$ cat src/rtl/cpu_pkg.sv
// Shared CPU datapath constants: word width, stream-mux mode codes and a
// select-width helper used by the stream mux and its arbiter.
package cpu_pkg;

    localparam int WORD_W       = 16;
    localparam int MUX_MODE_SEL = 0;
    localparam int MUX_MODE_RR  = 1;

    typedef enum logic {
        MUX_SEL = 1'b0,
        MUX_RR  = 1'b1
    } mux_mode_e;

    // Width of an index able to name every one of n channels.
    function automatic int sel_width(input int n);
        return (n > 1) ? $clog2(n) : 1;
    endfunction

endpackage

$ cat src/rtl/stream_mux_rr_arbiter.sv
// Round-robin arbiter: grants the first requester after the last winner.
// The pointer moves only when the granted request is actually consumed.
module rr_arbiter
    import cpu_pkg::*;
#(
    parameter  int NCH  = 4,
    localparam int SELW = sel_width(NCH)
) (
    input  logic            clk,
    input  logic            rst_n,
    input  logic [NCH-1:0]  req,
    input  logic            advance,
    output logic [NCH-1:0]  grant,
    output logic [SELW-1:0] idx
);

    logic [SELW-1:0] ptr_q;
    logic [SELW-1:0] ptr_d;
    logic            found;
    int              cand;

    // Search ptr+1, ptr+2, ... wrapping past NCH-1 back to channel 0.
    always_comb begin
        grant = '0;
        idx   = '0;
        found = 1'b0;
        cand  = 0;
        for (int off = 1; off <= NCH; off++) begin
            cand = int'(ptr_q) + off;
            if (cand >= NCH) begin
                cand = cand - NCH;
            end
            for (int i = 0; i < NCH; i++) begin
                if (!found && (i == cand) && req[i]) begin
                    found    = 1'b1;
                    grant[i] = 1'b1;
                    idx      = SELW'(i);
                end
            end
        end
    end

    always_comb begin
        ptr_d = ptr_q;
        if (advance) begin
            ptr_d = idx;
        end
    end

    always_ff @(posedge clk or negedge rst_n) begin
        if (!rst_n) begin
            ptr_q <= SELW'(NCH - 1);
        end else begin
            ptr_q <= ptr_d;
        end
    end

endmodule

$ cat src/rtl/stream_mux_rr.sv
// N:1 word multiplexer with a registered output and valid/ready handshake;
// channel picked by sel or by round-robin over requesting channels.
module stream_mux_rr
    import cpu_pkg::*;
#(
    parameter  int WIDTH   = WORD_W,
    parameter  int NCH     = 4,
    parameter  int RR_MODE = MUX_MODE_SEL,
    localparam int SELW    = sel_width(NCH)
) (
    input  logic                 clk,
    input  logic                 rst_n,
    input  logic [NCH*WIDTH-1:0] in_data,
    input  logic [NCH-1:0]       in_valid,
    output logic [NCH-1:0]       in_ready,
    input  logic [SELW-1:0]      sel,
    output logic [WIDTH-1:0]     out_data,
    output logic                 out_valid,
    input  logic                 out_ready,
    output logic [SELW-1:0]      out_ch
);

    logic [NCH-1:0]   grant;
    logic [SELW-1:0]  grant_idx;
    logic             load_en;
    logic             load;
    logic [WIDTH-1:0] sel_word;

    logic             out_valid_q, out_valid_d;
    logic [WIDTH-1:0] out_data_q,  out_data_d;
    logic [SELW-1:0]  out_ch_q,    out_ch_d;

    // Output stage can accept a word when empty or being drained this cycle.
    assign load_en = !out_valid_q || out_ready;

    generate
        if (RR_MODE == MUX_MODE_RR) begin : g_rr
            logic sel_unused;
            assign sel_unused = ^sel;

            rr_arbiter #(
                .NCH (NCH)
            ) u_arb (
                .clk     (clk),
                .rst_n   (rst_n),
                .req     (in_valid),
                .advance (load),
                .grant   (grant),
                .idx     (grant_idx)
            );
        end else begin : g_sel
            // Out-of-range sel leaves grant empty, so nothing is accepted.
            always_comb begin
                grant = '0;
                for (int i = 0; i < NCH; i++) begin
                    if (int'(sel) == i) begin
                        grant[i] = 1'b1;
                    end
                end
            end
            assign grant_idx = sel;
        end
    endgenerate

    assign load     = load_en && |(grant & in_valid);
    assign in_ready = rst_n ? (grant & {NCH{load_en}}) : '0;

    always_comb begin
        sel_word = '0;
        for (int i = 0; i < NCH; i++) begin
            if (grant[i]) begin
                sel_word = sel_word | in_data[i*WIDTH +: WIDTH];
            end
        end
    end

    // Drain and load in the same cycle gives back-to-back words.
    always_comb begin
        out_valid_d = out_valid_q;
        out_data_d  = out_data_q;
        out_ch_d    = out_ch_q;
        if (load) begin
            out_valid_d = 1'b1;
            out_data_d  = sel_word;
            out_ch_d    = grant_idx;
        end else if (out_ready) begin
            out_valid_d = 1'b0;
        end
    end

    always_ff @(posedge clk or negedge rst_n) begin
        if (!rst_n) begin
            out_valid_q <= 1'b0;
            out_data_q  <= '0;
            out_ch_q    <= '0;
        end else begin
            out_valid_q <= out_valid_d;
            out_data_q  <= out_data_d;
            out_ch_q    <= out_ch_d;
        end
    end

    assign out_valid = out_valid_q;
    assign out_data  = out_data_q;
    assign out_ch    = out_ch_q;

endmodule

$ cat config.mk
export PLATFORM = ihp-sg13g2
export DESIGN_NAME = stream_mux_rr
export DESIGN_NICKNAME = d
export VERILOG_FILES = /design/src/rtl/cpu_pkg.sv /design/src/rtl/stream_mux_rr_arbiter.sv /design/src/rtl/stream_mux_rr.sv
export SDC_FILE = /design/constraint.sdc
export NUM_CORES = 1
export LEC_CHECK = 0
export ABC_AREA = 1
export ABC_CLOCK_PERIOD_IN_PS = 1650
export BUFFER_PORTS_ARGS = -buffer_cell sg13g2_buf_4
export CORE_MARGIN = 22
export CORE_UTILIZATION = 40
export DETAILED_ROUTE_END_ITERATION = 10
export HOLD_SLACK_MARGIN = 0.05
export PLACE_DENSITY = 0.72
export SLEW_MARGIN = 10
export SYNTH_ARGS = -nofsm -noshare
export SYNTH_HDL_FRONTEND = slang
export SYNTH_HIERARCHICAL = 1
export SYNTH_SLANG_ARGS = --single-unit
$ cat constraint.sdc
create_clock -name clk -period 1.65 [get_ports clk]
set_input_delay 0.33 -clock clk [delete_from_list [all_inputs] [get_ports clk]]
set_output_delay 0.33 -clock clk [all_outputs]
set_load 0.01 [all_outputs]
$ cat ihp-sg13g2_excerpts/config.mk
# Excerpt of ihp-sg13g2/config.mk
# The design's config.mk overrides what is set with ?=.
export DONT_USE_CELLS += \
sg13g2_lgcp_1 \
sg13g2_sighold \
sg13g2_slgcp_1 \
sg13g2_dfrbp_2
export IO_PLACER_V ?= Metal2
export IO_PLACER_H ?= Metal3
export MIN_ROUTING_LAYER    ?= Metal2
export MAX_ROUTING_LAYER    ?= Metal5
$ cat ihp-sg13g2_excerpts/tech.lef
# Excerpt of ihp-sg13g2/lef/sg13g2_tech.lef
LAYER Metal2
  TYPE ROUTING ;
  DIRECTION VERTICAL ;
  PITCH 0.48 ;
  WIDTH 0.20 ;
END Metal2
LAYER Metal3
  TYPE ROUTING ;
  DIRECTION HORIZONTAL ;
  PITCH 0.42 ;
  WIDTH 0.20 ;
END Metal3
LAYER Metal4
  TYPE ROUTING ;
  DIRECTION VERTICAL ;
  PITCH 0.48 ;
  WIDTH 0.20 ;
END Metal4
LAYER Metal5
  TYPE ROUTING ;
  DIRECTION HORIZONTAL ;
  PITCH 0.42 ;
  WIDTH 0.20 ;
END Metal5
# Excerpt of ihp-sg13g2/lef/sg13g2_stdcell.lef
SITE CoreSite
  CLASS CORE ;
  SIZE 0.48 BY 3.78 ;
END CoreSite
$ cat ihp-sg13g2_excerpts/setRC.tcl
# Excerpt of ihp-sg13g2/setRC.tcl
# kohm/um and pF/um, for estimates until the routed wires are extracted.
set_layer_rc -layer Metal2 -resistance 2.53519E-03 -capacitance 1.69121E-04
set_layer_rc -layer Metal3 -resistance 1.54329E-03 -capacitance 1.82832E-04
set_layer_rc -layer Metal4 -resistance 6.31424E-04 -capacitance 1.66454E-04
set_layer_rc -layer Metal5 -resistance 6.84051E-04 -capacitance 8.57431E-05
set_wire_rc -signal -resistance 2.07259E-03 -capacitance 1.73072E-04
set_wire_rc -clock -resistance 2.48603E-03 -capacitance 1.44812E-04
$ cat ihp-sg13g2_excerpts/cells.lib
/* Excerpt of the cell library that the flow read, with its values unchanged. It holds, for a
   selection of cell families, the type with the most total area after synthesis of run 1. Some
   cells of the worst setup path after synthesis of run 1 are included. Delay tables are given for
   some arcs of that path. Everything else is left out. */
/* ihp-sg13g2/lib/sg13g2_stdcell_typ_1p20V_25C.lib */
library (sg13g2_stdcell_typ_1p20V_25C) {
  delay_model : table_lookup;
  capacitive_load_unit (1,pf);
  leakage_power_unit : "1pW";
  time_unit : "1ns";
  voltage_unit : "1V";
  input_threshold_pct_fall : 50;
  input_threshold_pct_rise : 50;
  nom_temperature : 25;
  nom_voltage : 1.2;
  output_threshold_pct_fall : 50;
  output_threshold_pct_rise : 50;
  slew_lower_threshold_pct_fall : 20;
  slew_lower_threshold_pct_rise : 20;
  slew_upper_threshold_pct_fall : 80;
  slew_upper_threshold_pct_rise : 80;
  operating_conditions (sg13g2_stdcell_typ_1p20V_25C) {
    process : 1;
    temperature : 25;
    voltage : 1.2;
  }
  lu_table_template (TIMING_DELAY_7x7ds1) {
    variable_1 : input_net_transition;
    variable_2 : total_output_net_capacitance;
  }
  cell (sg13g2_a22oi_1) {
    area : 10.8486;
    cell_leakage_power : 138.865;
    pin (Y) {
      direction : "output";
      function : "!((A1*A2)+(B1*B2))";
    }
    pin (A1) {
      direction : "input";
      capacitance : 0.00310361;
    }
    pin (A2) {
      direction : "input";
      capacitance : 0.00309569;
    }
    pin (B1) {
      direction : "input";
      capacitance : 0.00303787;
    }
    pin (B2) {
      direction : "input";
      capacitance : 0.00301539;
    }
  }
  cell (sg13g2_buf_8) {
    area : 23.5872;
    pin (X) {
      direction : "output";
      function : "A";
      timing () {
        related_pin : "A";
        timing_sense : positive_unate;
        timing_type : combinational;
        cell_fall (TIMING_DELAY_7x7ds1) {
          index_1 ("0.0186, 0.0966, 0.174, 0.3294, 0.6408, 1.263, 2.5074");
          index_2 ("0.001, 0.1872, 0.312, 0.5184, 0.864, 1.44, 2.4");
          values ( \
            "0.0630408, 0.128584, 0.164302, 0.222447, 0.319423, 0.480942, 0.749679", \
            "0.100198, 0.166951, 0.202729, 0.260967, 0.357986, 0.519298, 0.787991", \
            "0.124937, 0.193854, 0.229647, 0.287936, 0.384826, 0.546217, 0.814808", \
            "0.160674, 0.234479, 0.270332, 0.328381, 0.425315, 0.58644, 0.855168", \
            "0.209615, 0.292884, 0.329405, 0.386781, 0.483137, 0.643491, 0.912004", \
            "0.270826, 0.368124, 0.405768, 0.465241, 0.5607, 0.720198, 0.98756", \
            "0.347584, 0.465706, 0.509064, 0.569767, 0.666411, 0.82741, 1.09411" \
          );
        }
      }
    }
    pin (A) {
      direction : "input";
      capacitance : 0.00856578;
    }
  }
  cell (sg13g2_dfrbpq_1) {
    area : 48.9888;
    cell_leakage_power : 510.516;
    pin (Q) {
      direction : "output";
      function : "IQ";
    }
    pin (CLK) {
      direction : "input";
      capacitance : 0.00276968;
    }
    pin (D) {
      direction : "input";
      capacitance : 0.00141962;
    }
    pin (RESET_B) {
      direction : "input";
      capacitance : 0.00508666;
    }
    ff (IQ,IQN) {
      clear : "RESET_B'";
      clocked_on : "CLK";
      next_state : "D";
    }
  }
  cell (sg13g2_nand2_1) {
    area : 7.2576;
    cell_leakage_power : 81.2456;
    pin (Y) {
      direction : "output";
      function : "!(A*B)";
    }
    pin (A) {
      direction : "input";
      capacitance : 0.00288593;
    }
    pin (B) {
      direction : "input";
      capacitance : 0.00297812;
    }
  }
  cell (sg13g2_nor2b_1) {
    area : 9.072;
    cell_leakage_power : 130.258;
    pin (Y) {
      direction : "output";
      function : "!(A+!B_N)";
      timing () {
        related_pin : "B_N";
        timing_sense : positive_unate;
        timing_type : combinational;
        cell_rise (TIMING_DELAY_7x7ds1) {
          index_1 ("0.0186, 0.0966, 0.174, 0.3294, 0.6408, 1.263, 2.5074");
          index_2 ("0.001, 0.0234, 0.039, 0.0648, 0.108, 0.18, 0.3");
          values ( \
            "0.0718906, 0.203199, 0.292994, 0.441362, 0.689935, 1.10338, 1.79305", \
            "0.105429, 0.236985, 0.327056, 0.475574, 0.724119, 1.13847, 1.82787", \
            "0.126989, 0.258726, 0.348764, 0.49739, 0.746092, 1.15988, 1.85035", \
            "0.15766, 0.290193, 0.380441, 0.529099, 0.777586, 1.19165, 1.88131", \
            "0.199678, 0.335331, 0.425212, 0.574097, 0.822785, 1.23694, 1.92687", \
            "0.257633, 0.399417, 0.489182, 0.638048, 0.887326, 1.3009, 1.99071", \
            "0.33249, 0.488753, 0.578974, 0.728364, 0.977157, 1.39116, 2.08124" \
          );
        }
      }
    }
    pin (A) {
      direction : "input";
      capacitance : 0.00292348;
    }
    pin (B_N) {
      direction : "input";
      capacitance : 0.00226593;
    }
  }
}
# --- Word level (Yosys, flattened, before mapping) ---
# Index checks and enable logic that the tools add are counted.
# Widths: inputs -> output; s select.
classes:
  order_cmp: 0
  n_bitwise: 5
  div: 0
  n_reduce_logical: 6
  n_mul: 0
  muxes: 11
  addsub: 0
  n_eq_ne: 3
  n_shift: 0
op_table:
  columns: ["cell", "n"]
  rows:
  - ["$mux 16", 4]
  - ["$or 16x16->16", 3]
  - ["$and 4x4->4", 2]
  - ["$mux 1", 6]
  - ["$eq 2x2->1 const B", 2]
  - ["$mux 4", 1]
  - ["$reduce_or 4->1", 1]
  - ["$eq 2x1->1 const B", 1]
  - ["$logic_not 2->1", 1]
  - ["$reduce_bool 2->1", 1]
  - ["$logic_and 1x1->1", 1]
  - ["$logic_not 1->1", 1]
  - ["$logic_or 1x1->1", 1]
word_totals:
  mem_bits_ro: 0
  memories: 0
  latchBits: 0
  ram_bits: 0
  ff_bits: 19
  output_inout_bits: 23
  in_bits: 73
  elab_cells: 28

# --- Longest topological paths before layout ---
# Gate-level depths: netlist of run 1.
depth:
  ltp_word: 9
  ltp_mapped: 10
  ltp_nobuf: 8

# --- Least setup slack after synthesis of run 1 ---
# OpenSTA, ideal clock, no wires.
synth_timing:
  kind: "input to output"
  startpoint: "input sel[1]"
  endpoint: "output in_ready[0]"
  arrival_time_ns: 0.827
  stages: 4
  setup_slack_ns: 0.493
  cell_sequence: "buf_8 nor2_2 buf_2 nor2b_1"
synth_via:
  elab_chain_cells: 4
synth_lines:
  columns: ["item", "line", "rtl"]
  rows:
  - ["start: declaration", "stream_mux_rr.sv:16", "input logic [SELW-1:0] sel,"]
  - ["$logic_not 2->1", "stream_mux_rr.sv:56", "if (int'(sel) == i) begin"]
  - ["$mux 1", "stream_mux_rr.sv:56", null]
  - ["$and 4x4->4", "stream_mux_rr.sv:66", "assign in_ready = rst_n ? (grant & {NCH{load_en}}) : '0;"]
  - ["$mux 4", "stream_mux_rr.sv:66", null]
  - ["end: declaration", "stream_mux_rr.sv:15", "output logic [NCH-1:0] in_ready,"]
# No other way between the ends.

# --- Worst setup path in the final report of run 1 ---
layout_timing:
  startpoint: "input sel[0]"
  endpoint: "output in_ready[0]"
# Same word-level chain as after synthesis.

# --- The excerpt's cells in the synthesized netlist of run 1 ---
synth_cells_by_type:
  columns: ["cell_type", "n", "area_um2"]
  rows:
  - ["dfrbpq_1", 19, 930.8]
  - ["nand2_1", 63, 457.2]
  - ["a22oi_1", 16, 173.6]
  - ["nor2b_1", 19, 172.4]
  - ["buf_8", 3, 70.8]
  - ["types not in the excerpt (13)", 58, 580.6]
  - ["all cells", 178, 2385.3]

# --- Cell delays on the worst setup path before layout of run 1 ---
# OpenSTA, ideal clock, no wires.
synth_launch:
  kind: "input to output"
  port_arrival_ns: 0.3300
synth_path_arcs:
  columns: ["cell_type", "pins", "edges", "input_slew_ns", "load_pF", "arc_delay_ns", "t_out_ns"]
  rows:
  - ["buf_8", "A to X", "fall to fall", 0.0000, 0.0372, 0.0668, 0.3968]
  - ["nor2_2", "A to Y", "fall to rise", 0.0288, 0.0299, 0.1292, 0.5260]
  - ["buf_2", "A to X", "rise to rise", 0.1398, 0.0300, 0.1527, 0.6787]
  - ["nor2b_1", "B_N to Y", "rise to rise", 0.0742, 0.0100, 0.1486, 0.8274]
synth_capture:
  arrival_time_ns: 0.8274
  required_time_ns: 1.3200
  setup_slack_ns: 0.4926

==> summary.md, run 1 <==
The run finished with clean final reports. The run gives 4 as the iteration count of the initial detailed-routing pass. The run gives 0 as the number of failing setup endpoints in the final timing report. The core region is 5810 sq um. After layout, the minimum clock period comes to 1.20 ns. Once the clock tree was built, the setup fixing pass inserted 0 buffers. The run gives 0 as the initial antenna violation count. For this design the static power due to leakage is 156 nW.

IR analysis of the VDD net gives a maximum drop of 2970 uV. For this run, design rule violations remaining after detail routing come to 0. The synthesis-to-finish area growth was 59.1%. At the end of routability-driven placement, the weighted congestion stood at 0.553. The via count is 1479. The number of vias per cell came out at 5.17.

The residual antenna-violating net count after detailed routing is 0. The number of placed instances, taps included, is 280. Post-synthesis instance area: 2390 sq um. At the worst endpoint, the required time is 1.32 ns.

Final hold violation count: 0. The max-fanout violation count was 0; the power per unit of standard cell area was 374 nW/um^2. The critical path arrival was 0.87 ns. The run gives 0 as the residual overflow from global routing. By area the synthesized netlist is led by dfrbpq_1, nand2_1, nand2_2.

Of the cells placed in the final design, the portion with a size suffix greater than 1 is 42.7%. The via count of the first global-routing pass was 1549. The run gives 5 as the number of buffers inserted during clock tree synthesis. The routed wire length per instance is 25.2 um. The category of cells accounting for the largest share of critical-path delay is buffers and inverters. The most repeated library cell on the critical path is buf_4. The die covers 14700 sq um. Global routing used 6.97% of the available tracks. The wire-length estimate of the detail-placed layout is 6.37 mm. The biggest area consumer among synthesized cells was dfrbpq_1. The achievable clock frequency came out at 0.833 GHz.

The actual slew at the worst max-slew pin was 0.219 ns. Setup repair after global routing left no endpoint under its margin. After detailed placement, the total cell area comes to 3720 sq um.

Wire length of the first global-routing pass: 10.9 mm. The filler cell count in the final layout was 313; the portion of synthesized cell area occupied by the leading cell type was 39.0%. The die height is 121 um. Number of pins with negative max-slew slack in the final report: 0. The root buffer cell is buf_4.

The deepest level of the CTS H-tree was 2; the wire length after detailed routing was 7.21 mm. The yosys synthesis warning count came out at 3. The top cell types in the final layout, fill and taps aside, are buf_4, nand2_1, nor2b_1, dfrbpq_1, nand2_2. Share of the clock period used by the worst path after layout: 72.7%.

In this run, synthesis produced a sequential element count of 19. The filler-free cell count of the finished design is 286. For the worst-skew pair, the clock arrives at the later sink with an insertion delay of 0.18 ns.

Once the floorplan was initialized, standard cells occupied 41.1% of the core. Synthesis produced a netlist with a net count of 251. Sequential cells were found to cover 39.0% of the synthesized design area. TritonCTS built the clock tree. Type of the worst min-delay path: flop to flop.

The flow inserted 0 tap cells. The depth of the worst register-to-register path works out to 5. Counting buffers and inverters, the worst setup path is 5 cells deep. At the placement stage, the worst setup path has a slack of 0.261 ns. The net count of the finished layout is 360.

The commonest non-fill, non-tap cell in the layout is buf_4. In the synthesized netlist, the number of instances is 178. The kind of capture point of the worst setup path is an output port.

The finished cells cover 3800 sq um. The floorplan has 20 rows. The count of instances resized after the clock tree is built was 0; the I/O pin count was 96. Of all nets on the critical path, the largest fanout is 6.

Entering global routing, the biggest net connects 9 pins. Number of diodes: 0. The clock-pin transition on the worst setup and hold timing paths is 0.04 ns.

Measured against its own limit, the worst slew margin works out to 91.3%. Across the run, the number of max-cap violations was 0. The kind of launch point of the worst setup path is an input port.

The final critical-path setup slack was 0.450 ns. Counting instances, the worst hold path has a depth of 2. The number of hold buffers added after CTS was 0.

Sum of negative setup slack: 0 ns. The library cell contributing the largest single delay on the critical path was buf_1. The chip width is 121 um.

The first routing iteration left 60 violations. The count of port buffers added during placement came out at 95. By startpoint and endpoint, the worst setup path is classified as input port to output port. The run gives 0.00137 ns as the post-route clock skew. The number of buffers and inverters on the critical path is 3. The stage delay of the slowest cell on the critical path was 0.13 ns; the post-synthesis average cell area was 13.4 sq um. The signal on the critical path passes through buf_4, buf_1, nor2_2, nor2b_1, buf_4.

The number of distinct standard cells referenced by the synthesized netlist was 18; the clock net sink count was 19. No sink is reached through more buffers than the 2 on the longest clock path.
## routing by layer
metal / GRT usage (%) / vias up / wire length, um
Metal1: - / 810 / -
Metal2: 19.4 / 645 / 4110
Metal3: 9.77 / 24 / 2970
Metal4: 0 / 0 / 128
Metal5: 0 / - / 0
## tightest hold or removal path, stage by stage (launching register included)
cell      delay (ns)
dfrbpq_1        0.18
nand2_1         0.04
nand2_1         0.04
## state kept, by name, indices dropped and copies added (netlist names)
| register | cells |
|---|---|
| out_ch | 2 |
| out_data | 16 |
| out_valid | 1 |
## logic make-up after synthesis
kind of cell / count (synthesis) / share of synthesized area [%]
compound gates: 32 / 13.4
buf+inv: 13 / 7.83
simple gates: 114 / 39.8
flops: 19 / 39.0
## final timing paths
kind	from	endpoint	slack (ns)
setup / recovery	sel[0]	in_ready[0]	0.45
min in group asynchronous	rst_n	out_valid	0.36
setup reg to reg	out_valid	out_data[12]	0.71
hold reg to reg	out_data[3]	out_data[3]	0.29
hold / removal	out_data[3]	out_data[3]	0.29
max in group asynchronous	rst_n	out_data[3]	0.80
## cell usage after synthesis
| cell | instances |
|---|---|
| nor3_1 | 1 |
| dfrbpq_1 | 19 |
| a21oi_1 | 16 |
| buf_4 | 1 |
| nand2_2 | 17 |
| nand3_1 | 3 |
| a22oi_1 | 16 |
| nor2_1 | 6 |
| nor2b_2 | 1 |
| nor2_2 | 3 |
| buf_1 | 1 |
| inv_1 | 4 |
| nor2b_1 | 19 |
| buf_16 | 1 |
| nand2b_1 | 1 |
| buf_8 | 3 |
| buf_2 | 3 |
| nand2_1 | 63 |
## power breakdown
part           switching, mW  internal, mW  total, mW
clock                  0.102         0.113      0.215
sequential            0.0369         0.754      0.791
combinational          0.170         0.244      0.415
## cell type report
class / instances / area, sq um / share of cell area, %
timing repair buffer: 111 / 1500 / 39.4
multi-input combinational: 146 / 1270 / 33.4
sequential: 19 / 931 / 24.5
clock buffer: 5 / 72.6 / 1.91
inverter: 4 / 21.8 / 0.574
clock inverter: 1 / 5.44 / 0.143
## per-stage QoR
step,hold slack (ns),util (%),power [mW]
3_5_place_dp,0.281,64.0,1.22
2_1_floorplan,0.290,-,0.966
5_1_grt,0.308,65.4,1.50
4_1_cts,0.292,65.4,1.44
3_3_place_gp,0.278,64.0,1.22
6_report,0.289,65.4,1.42
(Power assumes the default switching activity.)
==> run 2, diff against run 1 <==
- ABC_AREA: 1 -> 0
- ABC_CLOCK_PERIOD_IN_PS: 1650 -> 1200
- PLACE_DENSITY: 0.72 -> 0.75
- clock period: 1.65 -> 1.2 ns (I/O delays scaled with it)
==> summary.md, run 2 <==
The run gives 236 (was 313) as the filler cell count in the final layout. The final hold violation count was 0 (unchanged); the number of remaining DRC errors was 0 (unchanged). The biggest area consumer among synthesized cells was dfrbpq_1 (unchanged).

The pin count of the biggest net entering global routing was 9 (unchanged); the critical path arrival was 0.88 ns (was 0.87 ns). The tools report the launch point of the worst path as sel[0] (unchanged). The root buffer cell is buf_4 (unchanged). The reg-to-reg critical path startpoint was out_valid (unchanged).

The post-CTS setup buffer count came out at 0 (unchanged). The yosys synthesis warning count is 3 (unchanged), and the number of distinct standard cells referenced by the synthesized netlist is 16 (was 18). The tools report the number of diodes as 0 (unchanged). The logs give 0 (unchanged) for the max-cap check violation count and 182 (was 286) for the filler-free cell count of the finished design. The die height was 117 um (was 121 um). For the worst max-slew margin expressed relative to the limit, the log shows 91.6% (was 91.3%). The tools report the wire length after detailed routing as 6.59 mm (was 7.21 mm). The routed length on Metal4 came out at 22 um (was 128 um).

The clock-pin transition on the worst setup and hold timing paths is 0.04 ns (about the same). For the number of pins with negative max-slew slack in the final report, the log shows 0 (unchanged). The count of instances resized after the clock tree is built was 0 (unchanged); the number of tapcells was 0 (unchanged).

The starting density of the core is 40.9% (was 41.1%). Commonest register cell after synthesis: dfrbpq_1 (unchanged). For the placeable core region, the log shows 5240 sq um (was 5810 sq um). The commonest non-fill, non-tap cell in the layout was buf_4 (unchanged). The power after layout was 2.03 mW (was 1.42 mW); the initial antenna violation count was 0 (unchanged). The run gives 19 (was 20) as the count of standard-cell rows. The share of the clock period used by the worst path after layout is 92.9%. The flow ran to the end, and the final reports show no timing, DRC or antenna violations. Setup repair after global routing left no endpoint under its margin. The layout cell share with drive strength beyond 1 was 58.8% (was 42.7%). The max-fanout violation count was 0 (unchanged). The portion of synthesized cell area occupied by the leading cell type is 43.4% (was 39.0%), and the routed wire length per instance is 36.2 um (was 25.2 um). Commonest cells in the synthesized netlist: dfrbpq_1, mux2_1, mux4_1 (was nand2_1, dfrbpq_1, nor2b_1).

Flip-flop count of the largest register after layout: 16 (unchanged). TritonCTS built the clock tree. The run gives 13700 sq um (was 14700 sq um) as the die outline area. Maximum fanout count along the critical path: 7 (was 6). Leading cell types in the layout, fill and taps excluded: buf_4, mux2_1, dfrbpq_1 (was buf_4, nand2_1, nor2b_1, dfrbpq_1, nand2_2). The cell count after placement came out at 176 (was 280). Path type of the worst setup path: input port to output port (unchanged).

The cell leakage power is 140 nW (was 156 nW), and the routability-driven placement congestion ratio is 0.608 (was 0.553). The tools report the kind of capture point of the worst setup path as an output port (unchanged). The count of port buffers added during placement is 95 (unchanged).

The number of vias per cell was 5.56 (was 5.17); the chip width was 117 um (was 121 um). The run gives 1178 (was 1549) as the via count of the first global-routing pass. The residual antenna-violating net count after detailed routing came out at 0 (unchanged). The synthesized instance count came out at 78 (was 178). Top cells by area, synth: dfrbpq_1, mux4_1, mux2_1 (was dfrbpq_1, nand2_1, nand2_2). The iteration count of the initial detailed-routing pass was 3 (was 4); the count of routing violations after the opening detailed-route iteration was 37 (was 60).

The residual overflow from global routing was 0 (unchanged); the number of failing setup endpoints in the final timing report was 0 (unchanged). The final critical-path setup slack is 0.0847 ns (was 0.450 ns), and the wire length of the first global-routing pass is 9.40 mm (was 10.9 mm). The global routing usage summed across all routing layers is 6.61% (was 6.97%), and the register cell area after layout is 931 sq um (unchanged).

Sequential cell area fraction in the yosys report: 43.4% (was 39.0%). The HPWL after detailed placement came out at 5.93 mm (was 6.37 mm). For the synthesized netlist net count, the log shows 151 (was 251). The number of buffers inserted during clock tree synthesis came out at 5 (unchanged). For the critical path required time, the log shows 0.96 ns (was 1.32 ns). The area of combinational cells with multiple inputs was 1090 sq um (was 1270 sq um).

The sum of negative setup slack is 0 ns (unchanged). The worst path needs 1.12 ns of the cycle, external delays included. Type of the worst min-delay path: input port to async pin (was flop to flop). The I/O pin count is 96 (unchanged), and the number of hold buffers added after cts is 0 (unchanged). The clock net sink count came out at 19 (unchanged). The run gives 0.00208 ns (was 0.00137 ns) as the post-route clock skew. For the peak supply drop, the log shows 4850 uV (was 2970 uV). The setup slack on the worst flop-to-flop path is 0.30 ns (was 0.71 ns), and the achievable clock frequency is 0.897 GHz. The flip-flop and latch count after synthesis was 19 (unchanged); the via count was 1012 (was 1479). The run gives 2 (unchanged) as the deepest level of the CTS H-tree. Post-synthesis average cell area: 27.5 sq um (was 13.4 sq um). The tools report the kind of launch point of the worst setup path as an input port (unchanged). The core utilization of the finished layout is 68.7% (was 65.4%). The synthesis-to-finish area growth came out at 68.0% (was 59.1%). The power per unit of standard cell area was 564 nW/um^2 (was 374 nW/um^2). The worst slack at placement is 0.0548 ns (was 0.261 ns). The layout net count is 256 (was 360), and the post-synthesis instance area is 2140 sq um (was 2390 sq um). Highest routing layer actually used: Metal4 (unchanged). The actual slew at the worst max-slew pin came out at 0.211 ns (was 0.219 ns). The latest clock arrival within the worst-skew pair is 0.19 ns (was 0.18 ns).

The maximum root-to-sink buffer count is 2 (unchanged), and the Metal2 layer wirelength in the final routing is 3.45 mm (was 4.11 mm). The Metal3 wire length came out at 3.12 mm (was 2.97 mm).
==> run 2: cell count changes after synthesis, sizes merged <==
cell | before | now
nand2 | 80 | 4
nor2b | 20 | 0
mux2 | 0 | 19
a21oi | 16 | 0
a22oi | 16 | 0
mux4 | 0 | 16
nor2 | 9 | 4
buf | 9 | 7
inv | 4 | 2
nor3 | 1 | 2
o21ai | 0 | 1
==> run 2: path summary, 6_finish.rpt <==
check	cells past startpoint	end
max	5	in_ready[1]
min	1	out_data[15]
max reg2reg	5	out_data[11]
min reg2reg	2	out_ch[1]
max in group asynchronous	2	out_data[13]
min in group clk	3	out_ch[1]
==> run 2: cell families after synthesis <==
kind of cell / count (synthesis) / synth area share [%]
compound gates: 1 / 0.423
simple gates: 14 / 5.67
mux: 35 / 44.5
flops: 19 / 43.4
buf+inv: 9 / 5.93
==> run 2: layer usage <==
metal / track usage (%) / up-vias
Metal1: - / 544
Metal2: 16.0 / 462
Metal3: 11.1 / 6
Metal4: 0 / 0
Metal5: 0 / -
==> run 2: stage by stage <==
step | hold slack, ns | area [sq um]
after floorplan | 0.291 | 2140
after global placement | 0.277 | 3520
after detailed placement | 0.289 | 3520
after CTS | 0.265 | 3600
after global routing | 0.260 | 3600
final | 0.262 | 3600
==> run 2: worst max-delay path: stages <==
cell and delay [ns]:
buf_4 0.08, buf_1 0.19, inv_1 0.09, nor3_1 0.14, buf_4 0.14
==> run 2: area by class of cell <==
| cell class | count | area share [%] |
|---|---|---|
| repair buffers | 105 | 41.5 |
| multi-input cells | 50 | 30.1 |
| flip-flops and latches | 19 | 25.9 |
| clock buffers | 5 | 2.02 |
| inverters | 2 | 0.302 |
| clock inverters | 1 | 0.151 |
==> run 2: where the power goes <==
group	total (mW)	internal [mW]	switching, mW
Combinational	0.628	0.430	0.198
Clock	0.294	0.155	0.139
Sequential	1.11	1.05	0.0568
==> run 3, diff against run 2 <==
- BUFFER_PORTS_ARGS: -buffer_cell sg13g2_buf_4 -> default
- CTS_BUF_LIST: default -> sg13g2_buf_16
- DONT_BUFFER_PORTS: default -> 1
- PLACE_DENSITY: 0.75 -> 0.54
==> summary.md, run 3 (synthesis results as in run 2) <==
The run finished with clean final reports. The max-cap check violation count is 0 (unchanged), and the cell leakage power is 202 nW (was 140 nW). The reg-to-reg critical path startpoint is out_valid (unchanged).

The register cell area after layout was 931 sq um (unchanged); the via count was 626 (was 1012). The type of the worst min-delay path was input port to async pin (unchanged). The area of combinational cells with multiple inputs was 1090 sq um (unchanged); the wire length after detailed routing was 4.88 mm (was 6.59 mm). The residual overflow from global routing came out at 0 (unchanged).

Kind of launch point of the worst setup path: a flop (was an input port). The number of pins with negative max-slew slack in the final report was 0 (unchanged). The run gives 1.07 GHz (was 0.897 GHz) as the achievable clock frequency. Capturing point of the worst reg2reg path: out_data[13] (was out_data[11]).

The run gives 23 (was 9) as the pin count of the biggest net entering global routing. The run gives 0.357 mW (was 0.394 mW) as the power dissipated by switching net loads. The setup slack on the worst flop-to-flop path came out at 0.27 ns (was 0.30 ns).

Synthesis-to-finish area growth: 6.27% (was 68.0%). The proportion of power drawn by flip-flops and latches was 53.8% (was 54.6%); the layout cell share with drive strength beyond 1 was 11.4% (was 58.8%). The peak supply drop is 2650 uV (was 4850 uV), and the cell-internal power is 1.82 mW (was 1.64 mW).

The number of buffers inserted during clock tree synthesis is 5 (unchanged), and the die height is 117 um (unchanged). The share of the clock period used by the worst path after layout works out to 77.8% (was 92.9%). TritonCTS built the clock tree. The layout net count is 153 (was 256), and the flip-flop count of the largest register after layout is 16 (unchanged). The actual slew at the worst max-slew pin was 0.242 ns (was 0.211 ns); the die outline area was 13700 sq um (unchanged). The starting density of the core was 40.9% (unchanged); the deepest level of the CTS H-tree was 2 (unchanged). The logs give 0.13 ns (was 0.19 ns) for the latest clock arrival within the worst-skew pair and 0.594 (was 0.608) for the routability-driven placement congestion ratio. The number of vias per cell came out at 7.92 (was 5.56). Share of power burned in combinational logic: 9.3% (was 30.9%). The logs give 729 (was 1178) for the via count of the first global-routing pass and 0 (unchanged) for the number of failing setup endpoints in the final timing report.

Root buffer cell: buf_16 (was buf_4). The switching share of total power was 16.4% (was 19.4%). Setup repair after global routing left no endpoint under its margin.

The maximum root-to-sink buffer count came out at 2 (unchanged). The run gives 0 (unchanged) as the max-fanout violation count. The power share of the clock group was 37.0% (was 14.5%); the maximum fanout count along the critical path was 8 (was 7). The filler cell count in the final layout is 297 (was 236). The tools report the critical path required time as 1.21 ns (was 0.96 ns). The shortest clock period the worst path allows after layout is 0.933 ns (was 1.12 ns), and the chip width is 117 um (unchanged). The tools report the post-CTS setup buffer count as 0 (unchanged).

The number of hold buffers added after cts is 0 (unchanged), and the number of tapcells is 0 (unchanged). The run gives 0 (unchanged) as the residual antenna-violating net count after detailed routing. Leading cell types in the layout, fill and taps excluded: mux2_1, dfrbpq_1, mux4_1 (was buf_4, mux2_1, dfrbpq_1). The depth of the worst register-to-register path came out at 5 (unchanged). The tools report the sum of negative setup slack as 0 ns (unchanged). The routed wire length per instance is 61.8 um (was 36.2 um), and the clock net sink count is 19 (unchanged).

For the count of instances resized after the clock tree is built, the log shows 0 (unchanged). The tools report the global routing usage summed across all routing layers as 4.93% (was 6.61%). The path type of the worst setup path is flop to flop (was input port to output port). The final hold violation count is 0 (unchanged), and the clock-pin transition on the worst setup and hold timing paths is 0.02 ns (was 0.04 ns). The number of diodes was 0 (unchanged). The placeable core region is 5240 sq um (unchanged).

The kind of capture point of the worst setup path is a flop (was an output port). The tools report the worst max-slew margin expressed relative to the limit as 90.4% (was 91.6%). The tools report the I/O pin count as 96 (unchanged). The power after layout was 2.18 mW (was 2.03 mW); the critical path arrival was 0.95 ns (was 0.88 ns).

The count of standard-cell rows was 19 (unchanged); the HPWL after detailed placement was 4.09 mm (was 5.93 mm). The power per unit of standard cell area works out to 956 nW/um^2 (was 564 nW/um^2). The count of port buffers added during placement was 0 (was 95); the number of remaining DRC errors was 0 (unchanged). The iteration count of the initial detailed-routing pass was 4 (was 3).

The wire length of the first global-routing pass is 6.69 mm (was 9.40 mm). The count of routing violations after the opening detailed-route iteration is 20 (was 37), and the initial antenna violation count is 0 (unchanged). The tools report the post-route clock skew as 0.000373 ns (was 0.00208 ns). The run gives 43.5% (was 68.7%) as the core utilization of the finished layout.
## run 3: changes by cell type in the layout (fill, tap and decap cells not counted)
cell    previous run  this run
buf_4            101         0
buf_16             0         5
buf_1              5         0
buf_8              2         0
## run 3: area by class of cell
| cell class | count | share of cell area, % |
|---|---|---|
| multi-input cells | 50 | 47.6 |
| flip-flops and latches | 19 | 40.9 |
| clock buffers | 5 | 9.96 |
| repair buffers | 2 | 0.797 |
| inverters | 2 | 0.478 |
| clock inverters | 1 | 0.239 |
## run 3: worst max-delay path by stage
stage	startpoint	endpoint	slack (ns)
final	out_valid	out_data[13]	0.27
after global routing	out_valid	out_data[0]	0.18
after CTS	out_valid	out_data[13]	0.25
after detailed placement	sel[0]	out_data[1]	0.13
after global placement	sel[0]	out_data[12]	0.15
after floorplan	sel[0]	out_data[10]	0.23
## run 3: metrics by stage
stage | cells | setup WS (ns) | hold slack [ns] | instance area, sq um
after floorplan | 78 | 0.233 | 0.291 | 2140
after global placement | 73 | 0.148 | 0.324 | 2040
after detailed placement | 73 | 0.133 | 0.326 | 2040
after CTS | 79 | 0.250 | 0.208 | 2280
after global routing | 79 | 0.183 | 0.210 | 2280
final | 79 | 0.267 | 0.206 | 2280
## run 3: critical path, stage by stage, from the launching register on
cell and delay (ns):
dfrbpq_1 0.20, nand2b_2 0.07, nand3_1 0.12, nand2_2 0.07
buf_2 0.16, mux2_1 0.18
## run 3: layer usage
layer	vias up	GRT usage (%)	wire, um
Metal2	291	12.0	2520
Metal1	335	-	-
Metal5	-	0	0
Metal4	0	0	0
Metal3	0	8.15	2360
## run 3: power by group through the flow
stage | registers [mW] | clock network, mW | logic, mW
floorplan | 1.14 | 0 | 0.230
global placement | 1.18 | 0 | 0.199
detailed placement | 1.18 | 0 | 0.205
CTS | 1.18 | 0.819 | 0.203
global route | 1.19 | 0.848 | 0.216
finish | 1.17 | 0.805 | 0.202
